### src/rtl/fetch_stage_pkg.sv
// Shared definitions for the fetch stage: word width, PC step, reset/NOP defaults,
// next-PC select encoding and the IF/ID record layout.
package fetch_stage_pkg;

  localparam int WORD_W = 32;
  localparam logic [WORD_W-1:0] PC_INC = 32'd4;
  localparam logic [WORD_W-1:0] DEFAULT_NOP_INST = 32'h0000_0000;
  localparam logic [WORD_W-1:0] DEFAULT_RESET_PC = 32'h0000_0000;
  localparam logic [WORD_W-1:0] COUNT_MAX = 32'hFFFF_FFFF;

  typedef enum logic [1:0] {
    PC_SEL_RESET,
    PC_SEL_BRANCH,
    PC_SEL_HOLD,
    PC_SEL_SEQ
  } pc_sel_e;

  typedef struct packed {
    logic [WORD_W-1:0] pc;
    logic [WORD_W-1:0] inst;
    logic              valid;
  } ifid_t;

  // Branch targets are forced onto a word boundary; the low two bits are dropped.
  function automatic logic [WORD_W-1:0] align_word(input logic [WORD_W-1:0] addr);
    return addr & ~32'd3;
  endfunction

  function automatic logic [WORD_W-1:0] sat_inc(input logic [WORD_W-1:0] value);
    return (value == COUNT_MAX) ? value : value + 32'd1;
  endfunction

endpackage

### src/rtl/fetch_stage_if_id_reg.sv
// IF/ID pipeline register: flush to a NOP bubble, hold while stalled, otherwise
// capture the freshly fetched instruction and its PC+4.
module if_id_reg
  import fetch_stage_pkg::*;
#(
  parameter logic [WORD_W-1:0] NOP_INST = DEFAULT_NOP_INST
) (
  input  logic              clk,
  input  logic              rst,
  input  logic              flush,
  input  logic              load,
  input  logic [WORD_W-1:0] pc_in,
  input  logic [WORD_W-1:0] inst_in,
  output logic [WORD_W-1:0] pc_out,
  output logic [WORD_W-1:0] inst_out,
  output logic              valid_out
);

  ifid_t ifid_q;
  ifid_t bubble;

  assign bubble = '{pc: '0, inst: NOP_INST, valid: 1'b0};

  // Flush beats load so a redirect discards whatever was being fetched.
  always_ff @(posedge clk) begin
    if (rst) begin
      ifid_q <= bubble;
    end else if (flush) begin
      ifid_q <= bubble;
    end else if (load) begin
      ifid_q <= '{pc: pc_in, inst: inst_in, valid: 1'b1};
    end
  end

  assign pc_out    = ifid_q.pc;
  assign inst_out  = ifid_q.inst;
  assign valid_out = ifid_q.valid;

endmodule

### src/rtl/fetch_stage.sv
// Instruction fetch stage: PC register, next-PC select and IF/ID register.
// Optional perf counters (fetch_count, stall_count) exist only with FETCH_PERF_EN.
module fetch_stage
  import fetch_stage_pkg::*;
#(
  parameter logic [WORD_W-1:0] RESET_PC = DEFAULT_RESET_PC,
  parameter logic [WORD_W-1:0] NOP_INST = DEFAULT_NOP_INST
) (
  input  logic              clk,
  input  logic              rst,
  input  logic              freeze,
  input  logic              branch_taken,
  input  logic [WORD_W-1:0] branch_addr,
  output logic [WORD_W-1:0] imem_addr,
  input  logic [WORD_W-1:0] imem_inst,
  output logic [WORD_W-1:0] pc_out,
  output logic [WORD_W-1:0] inst_out,
`ifdef FETCH_PERF_EN
  output logic              valid_out,
  output logic [WORD_W-1:0] fetch_count,
  output logic [WORD_W-1:0] stall_count
`else
  output logic              valid_out
`endif
);

  logic [WORD_W-1:0] pc;
  logic [WORD_W-1:0] pc_plus4;
  logic [WORD_W-1:0] pc_next;
  pc_sel_e           pc_sel;

  // Wraps naturally at 2^32 because the sum is truncated to the word width.
  assign pc_plus4  = pc + PC_INC;
  assign imem_addr = pc;

  // Redirect outranks stall so a branch resolved while frozen is never lost.
  always_comb begin
    pc_sel = PC_SEL_SEQ;
    if (rst) begin
      pc_sel = PC_SEL_RESET;
    end else if (branch_taken) begin
      pc_sel = PC_SEL_BRANCH;
    end else if (freeze) begin
      pc_sel = PC_SEL_HOLD;
    end
  end

  always_comb begin
    pc_next = pc_plus4;
    case (pc_sel)
      PC_SEL_RESET:  pc_next = RESET_PC;
      PC_SEL_BRANCH: pc_next = align_word(branch_addr);
      PC_SEL_HOLD:   pc_next = pc;
      default:       pc_next = pc_plus4;
    endcase
  end

  always_ff @(posedge clk) begin
    if (rst) begin
      pc <= RESET_PC;
    end else begin
      pc <= pc_next;
    end
  end

  if_id_reg #(
    .NOP_INST (NOP_INST)
  ) u_if_id (
    .clk       (clk),
    .rst       (rst),
    .flush     (branch_taken),
    .load      (~freeze),
    .pc_in     (pc_plus4),
    .inst_in   (imem_inst),
    .pc_out    (pc_out),
    .inst_out  (inst_out),
    .valid_out (valid_out)
  );

`ifdef FETCH_PERF_EN
  // A sequential select is exactly an edge that loads a real instruction into IF/ID.
  always_ff @(posedge clk) begin
    if (rst) begin
      fetch_count <= '0;
      stall_count <= '0;
    end else begin
      if (pc_sel == PC_SEL_SEQ) begin
        fetch_count <= sat_inc(fetch_count);
      end
      if (pc_sel == PC_SEL_HOLD) begin
        stall_count <= sat_inc(stall_count);
      end
    end
  end
`endif

endmodule
### config.mk
export PLATFORM = ihp-sg13g2
export DESIGN_NAME = fetch_stage
export DESIGN_NICKNAME = d
export VERILOG_FILES = /design/src/rtl/fetch_stage_pkg.sv /design/src/rtl/fetch_stage_if_id_reg.sv /design/src/rtl/fetch_stage.sv
export SDC_FILE = /design/constraint.sdc
export NUM_CORES = 1
export LEC_CHECK = 0
export ABC_AREA = 1
export BUFFER_PORTS_ARGS = -buffer_cell sg13g2_buf_2
export CAP_MARGIN = 5
export CORE_ASPECT_RATIO = 1.25
export CORE_MARGIN = 20
export CORE_UTILIZATION = 45
export CTS_CLUSTER_SIZE = 7
export DETAILED_ROUTE_END_ITERATION = 12
export GPL_ROUTABILITY_DRIVEN = 0
export PLACE_DENSITY = 0.71
export SKIP_CTS_REPAIR_TIMING = 1
export SYNTH_ARGS = -nofsm -noshare
export SYNTH_HDL_FRONTEND = slang
export SYNTH_HIERARCHICAL = 1
export SYNTH_SLANG_ARGS = --single-unit
export TNS_END_PERCENT = 50
### constraint.sdc
create_clock -name clk -period 5.4 [get_ports clk]
set_input_delay 0.81 -clock clk [delete_from_list [all_inputs] [get_ports clk]]
set_output_delay 0.81 -clock clk [all_outputs]
set_load 0.05 [all_outputs]
* Yosys cells after proc, flatten, opt, wreduce, memory -nomap -nowiden *
Cells that the tools add are included.

word-level totals
  flip-flop bits (word level) = 97
  input bits = 68
  word-level logic and storage cells = 13

cells by class
  add/sub/neg operators = 1
  eq/ne operators = 2
  multiplexer cells = 4
  reductions and logical operators = 2

operator list
  operator               number
  $pmux 32 s3            1
  $add 32x3->32 const B  1
  $mux 2                 2
  $eq 2x1->1 const B     1
  $eq 2x2->1 const B     1
  $logic_not 2->1        1
  $reduce_or 2->1        1
  $mux 1                 1

* Depth between registers and ports, before layout *
  word-level depth = 5
  gate-level depth with buffers = 17
  mapped depth without buffers = 17

* Cells and area by module *
Netlist, hierarchy kept.

by module, submodules not included
  module       times used  cells an instance  area each (µm²)
  if_id_reg    1           474                6178.0
  fetch_stage  1           244                3363.0

* Worst setup path before layout *
Ideal clock, no wire load.

  path type = register -> register
  start point = register pc[2], in the netlist imem_addr[2]
  end point = register u_if_id.ifid_q, in the netlist u_if_id/pc_out[30]
  library setup time = 0.120 ns
  arrival time = 2.377 ns
  setup slack = 2.903 ns
  cell stages (with the launch flop) = 18
  path buffers = 0
  path through = dfrbpq_1 -> nand2_2 -> nor3_2 -> nand4_1 -> nor3_2 -> nand4_1 -> nor3_2 -> nand3_1 -> nor3_2 -> nand4_1 -> nor3_2 -> nand2_2 -> nand2_1 -> and2_1 -> inv_1 -> nand2_1 -> nand2_1 -> nor2b_1

on the way
  word-level cells in the longest chain between the ends = 1

ends and longest elaborated chain
  what                    line                         text
  from (decl)             fetch_stage.sv:27            logic [WORD_W-1:0] pc;
  from (signal assigned)  fetch_stage.sv:62            pc <= pc_next;
  $add 32x3->32           fetch_stage.sv:33            assign pc_plus4 = pc + PC_INC;
  net pc_plus4[30]        fetch_stage.sv:28            logic [WORD_W-1:0] pc_plus4;
  to (signal assigned)    fetch_stage_if_id_reg.sv:27  ifid_q <= bubble;
  to (signal assigned)    fetch_stage_if_id_reg.sv:29  ifid_q <= bubble;
  to (signal assigned)    fetch_stage_if_id_reg.sv:31  ifid_q <= '{pc: pc_in, inst: inst_in, valid: 1'b1};
  to (decl)               fetch_stage_if_id_reg.sv:19  ifid_t ifid_q;

The timed path passes the listed nets, and every way through them passes these cells.
A chain may end at the register's enable or synchronous reset.

* Worst setup path after layout *
  start point = register pc[2], in the netlist imem_addr[2]
  end point = register u_if_id.ifid_q, in the netlist u_if_id/pc_out[29]

Same word-level chain as after synthesis.

==> run summary <==
Vias per std cell -> 4.63
Synth cell types -> 24
Pre-antenna DRT Iters -> 4
CTS Buf Count -> 17
Global route overflow -> 0
Total negative slack -> 0 ns
Tmin final -> 2.91 ns
Design area -> 0.0124 sq mm
Arrival @ worst endpoint -> 3.07 ns
Global-route wire length before repair -> 31.2 mm
Avg Cell Area, Syn -> 13.3 sq um
# rows -> 42
Routed wl Metal3 -> 8.53 mm
Top FF cell, synth -> dfrbpq_1
Antenna Cells -> 0
Post-synth top area cell -> dfrbpq_1
Leakage -> 0.570 uW
Initial DRC count -> 170
Final setup violation count -> 0
Post-synth top cells -> nand2_1 (235), inv_1 (150), dfrbpq_1 (95), nor2b_1 (71), o21ai_1 (30)
Clock skew -> 0.00322 ns
Worst hold path class -> reg -> reg
Post-Syn Instances -> 718
DR vias -> 4,658
Worst-Margin Slew -> 0.296 ns
Final #Nets -> 1,074
Hold slack -> 0.309 ns
Starting density of the core -> 46.2%
CP Max Fanout -> 6
Tap cells -> 0
Wl on Metal2 -> 11.4 mm
Clk Latency, worst-skew pair -> 0.29 ns
P per Cell Area -> 151 mW/mm^2
Boundary pin count -> 165
CTS HTree Levels -> 4
Period Utilization, post-route -> 53.9%
Synth Cell Area -> 0.00954 sq mm
Post-DP Area -> 0.0116 sq mm
Startpoint Class -> flip-flop
Crit. End Element -> flip-flop
Chip height -> 203 microns
Sequential-to-total area share from yosys stat -> 48.8%
Crit-path cells -> nand2_2 -> nor3_2 -> nand4_1 -> nor3_2 -> nand4_1 -> nor3_2 -> nand3_1 -> nor3_2 -> nand4_1 -> nor3_2 -> nand2_1 -> nand2b_1 -> and2_1 -> inv_1 -> nand2_1 -> nand2_1 -> nor2b_1
Slowest cell on crit path -> nand4_1
CORE AREA -> 0.0207 sq mm
Sink Count -> 95
Die W -> 170 microns
Area Overhead vs Synth -> 30.0%
Status -> finished, violations left
Worst setup path category -> reg -> reg
Antenna Nets Post-Route -> 0
Crit-path most repeated cell -> nor3_2
Share of cells above drive strength 1 -> 18.7%
Most common cell in the synthesized netlist -> nand2_1
Aggregate routed wire length -> 20.2 mm
PortBufs -> 160
Vias in the first global route -> 4,795
Fmax -> 0.344 GHz
Fin. max-slew vios -> 0
Worst setup margin -> 2.49 ns
Failing checks -> fanout limit
Hold Vio Cnt, Final -> 0
Rel. slew slack -> 88.2%
Max incr delay on CP -> 0.28 ns
Synth top area share -> 48.8%
Worst-path clk slew -> 0.03 ns
Final Power -> 1870 uW
Yosys reg bits -> 95
CTS Buffer Depth -> 2
Max Used Layer -> Metal4
Pins over their fanout limit -> 1
Post-place setup slack -> 2.49 ns
Die area -> 0.0345 sq mm
WL Metal4 -> 283 microns
RSZ-0062 raised after global routing -> no
Routed len/inst -> 20.1 microns
Dpl hpwl -> 16.4 mm
Yosys Warn Count -> 4
DRC errors left -> 0
Max Cap Viol -> 0
CTS tree -> built
Root Buffer -> buf_8
Max VDD drop -> 0.00348 V
Largest net degree at the start of global routing -> 17
Worst path required time -> 5.57 ns
Area contributors post-synth -> dfrbpq_1 (49%), nand2_1 (18%), inv_1 (8.6%), nor2b_1 (6.8%), o21ai_1 (2.9%)
Initial antenna violation count -> 0
Overall routing resource usage -> 8.03%
[flip-flops by register name, summed over array words and instances (netlist names)]
name and flops:
imem_addr 30, u_if_id/pc_out 32, u_if_id/inst_out 32, u_if_id/valid_out 1
[routing by layer]
metal | global-route usage [%] | vias to the layer above
Metal1 | - | 2661
Metal4 | 0 | 0
Metal3 | 12.4 | 39
Metal2 | 20.6 | 1958
Metal5 | 0 | -
[cells by family after synthesis]
family / count (synthesis) / synth area share, %
compound gates: 67 / 6.87
xor+xnor: 15 / 2.28
buf+inv: 184 / 12.6
flops: 95 / 48.8
other cells: 3 / 0.228
simple gates: 354 / 29.3
[placed cells by master, fill, tap and decap left out]
master	count
nand2_2	3
nand3_1	7
buf_1	46
buf_8	1
xnor2_1	13
nand2b_1	1
a22oi_1	24
inv_1	151
tiehi	95
a21oi_1	12
tielo	4
nand2_1	235
nor3_2	5
o21ai_1	30
xor2_1	2
buf_16	16
buf_2	160
nor2b_1	71
and2_1	3
a21oi_2	1
nor2_1	24
nor2_2	1
nand4_1	4
inv_2	1
dfrbpq_1	95
[through the flow]
stage | util, % | instances
floorplan | - | 814
global placement | 56.4 | 987
detailed placement | 56.4 | 987
CTS | 60.1 | 1005
global route | 60.1 | 1005
finish | 60.1 | 1005
[path summary, 6_finish.rpt]
kind              depth (start not counted)              start  slack, ns                 end
hold reg to reg                           2  u_if_id/valid_out       0.31   u_if_id/valid_out
setup reg to reg                         17       imem_addr[2]       2.49  u_if_id/pc_out[29]
setup / recovery                         17       imem_addr[2]       2.49  u_if_id/pc_out[29]
hold / removal                            2  u_if_id/valid_out       0.31   u_if_id/valid_out
[worst max-delay path, delay by kind of cell, from the launching register on]
kind	cells	cell delay [ns]
simple gates	16	2.51
flops	1	0.24
buf+inv	1	0.03
[power by group]
part / total [uW] / internal (uW) / switching [uW]
clock network: 656 / 443 / 212
logic: 208 / 72.5 / 135
registers: 1010 / 994 / 16.9
[cell type report]
type                       count  area (sq um)
multi-input combinational    436          3670
sequential                    95          4650
fill                        1193          8250
timing repair buffer         206          1790
clock inverter                 1          5.44
inverter                     151           824
tie                           99           719
clock buffer                  17           749
(Power assumes the default switching activity.)
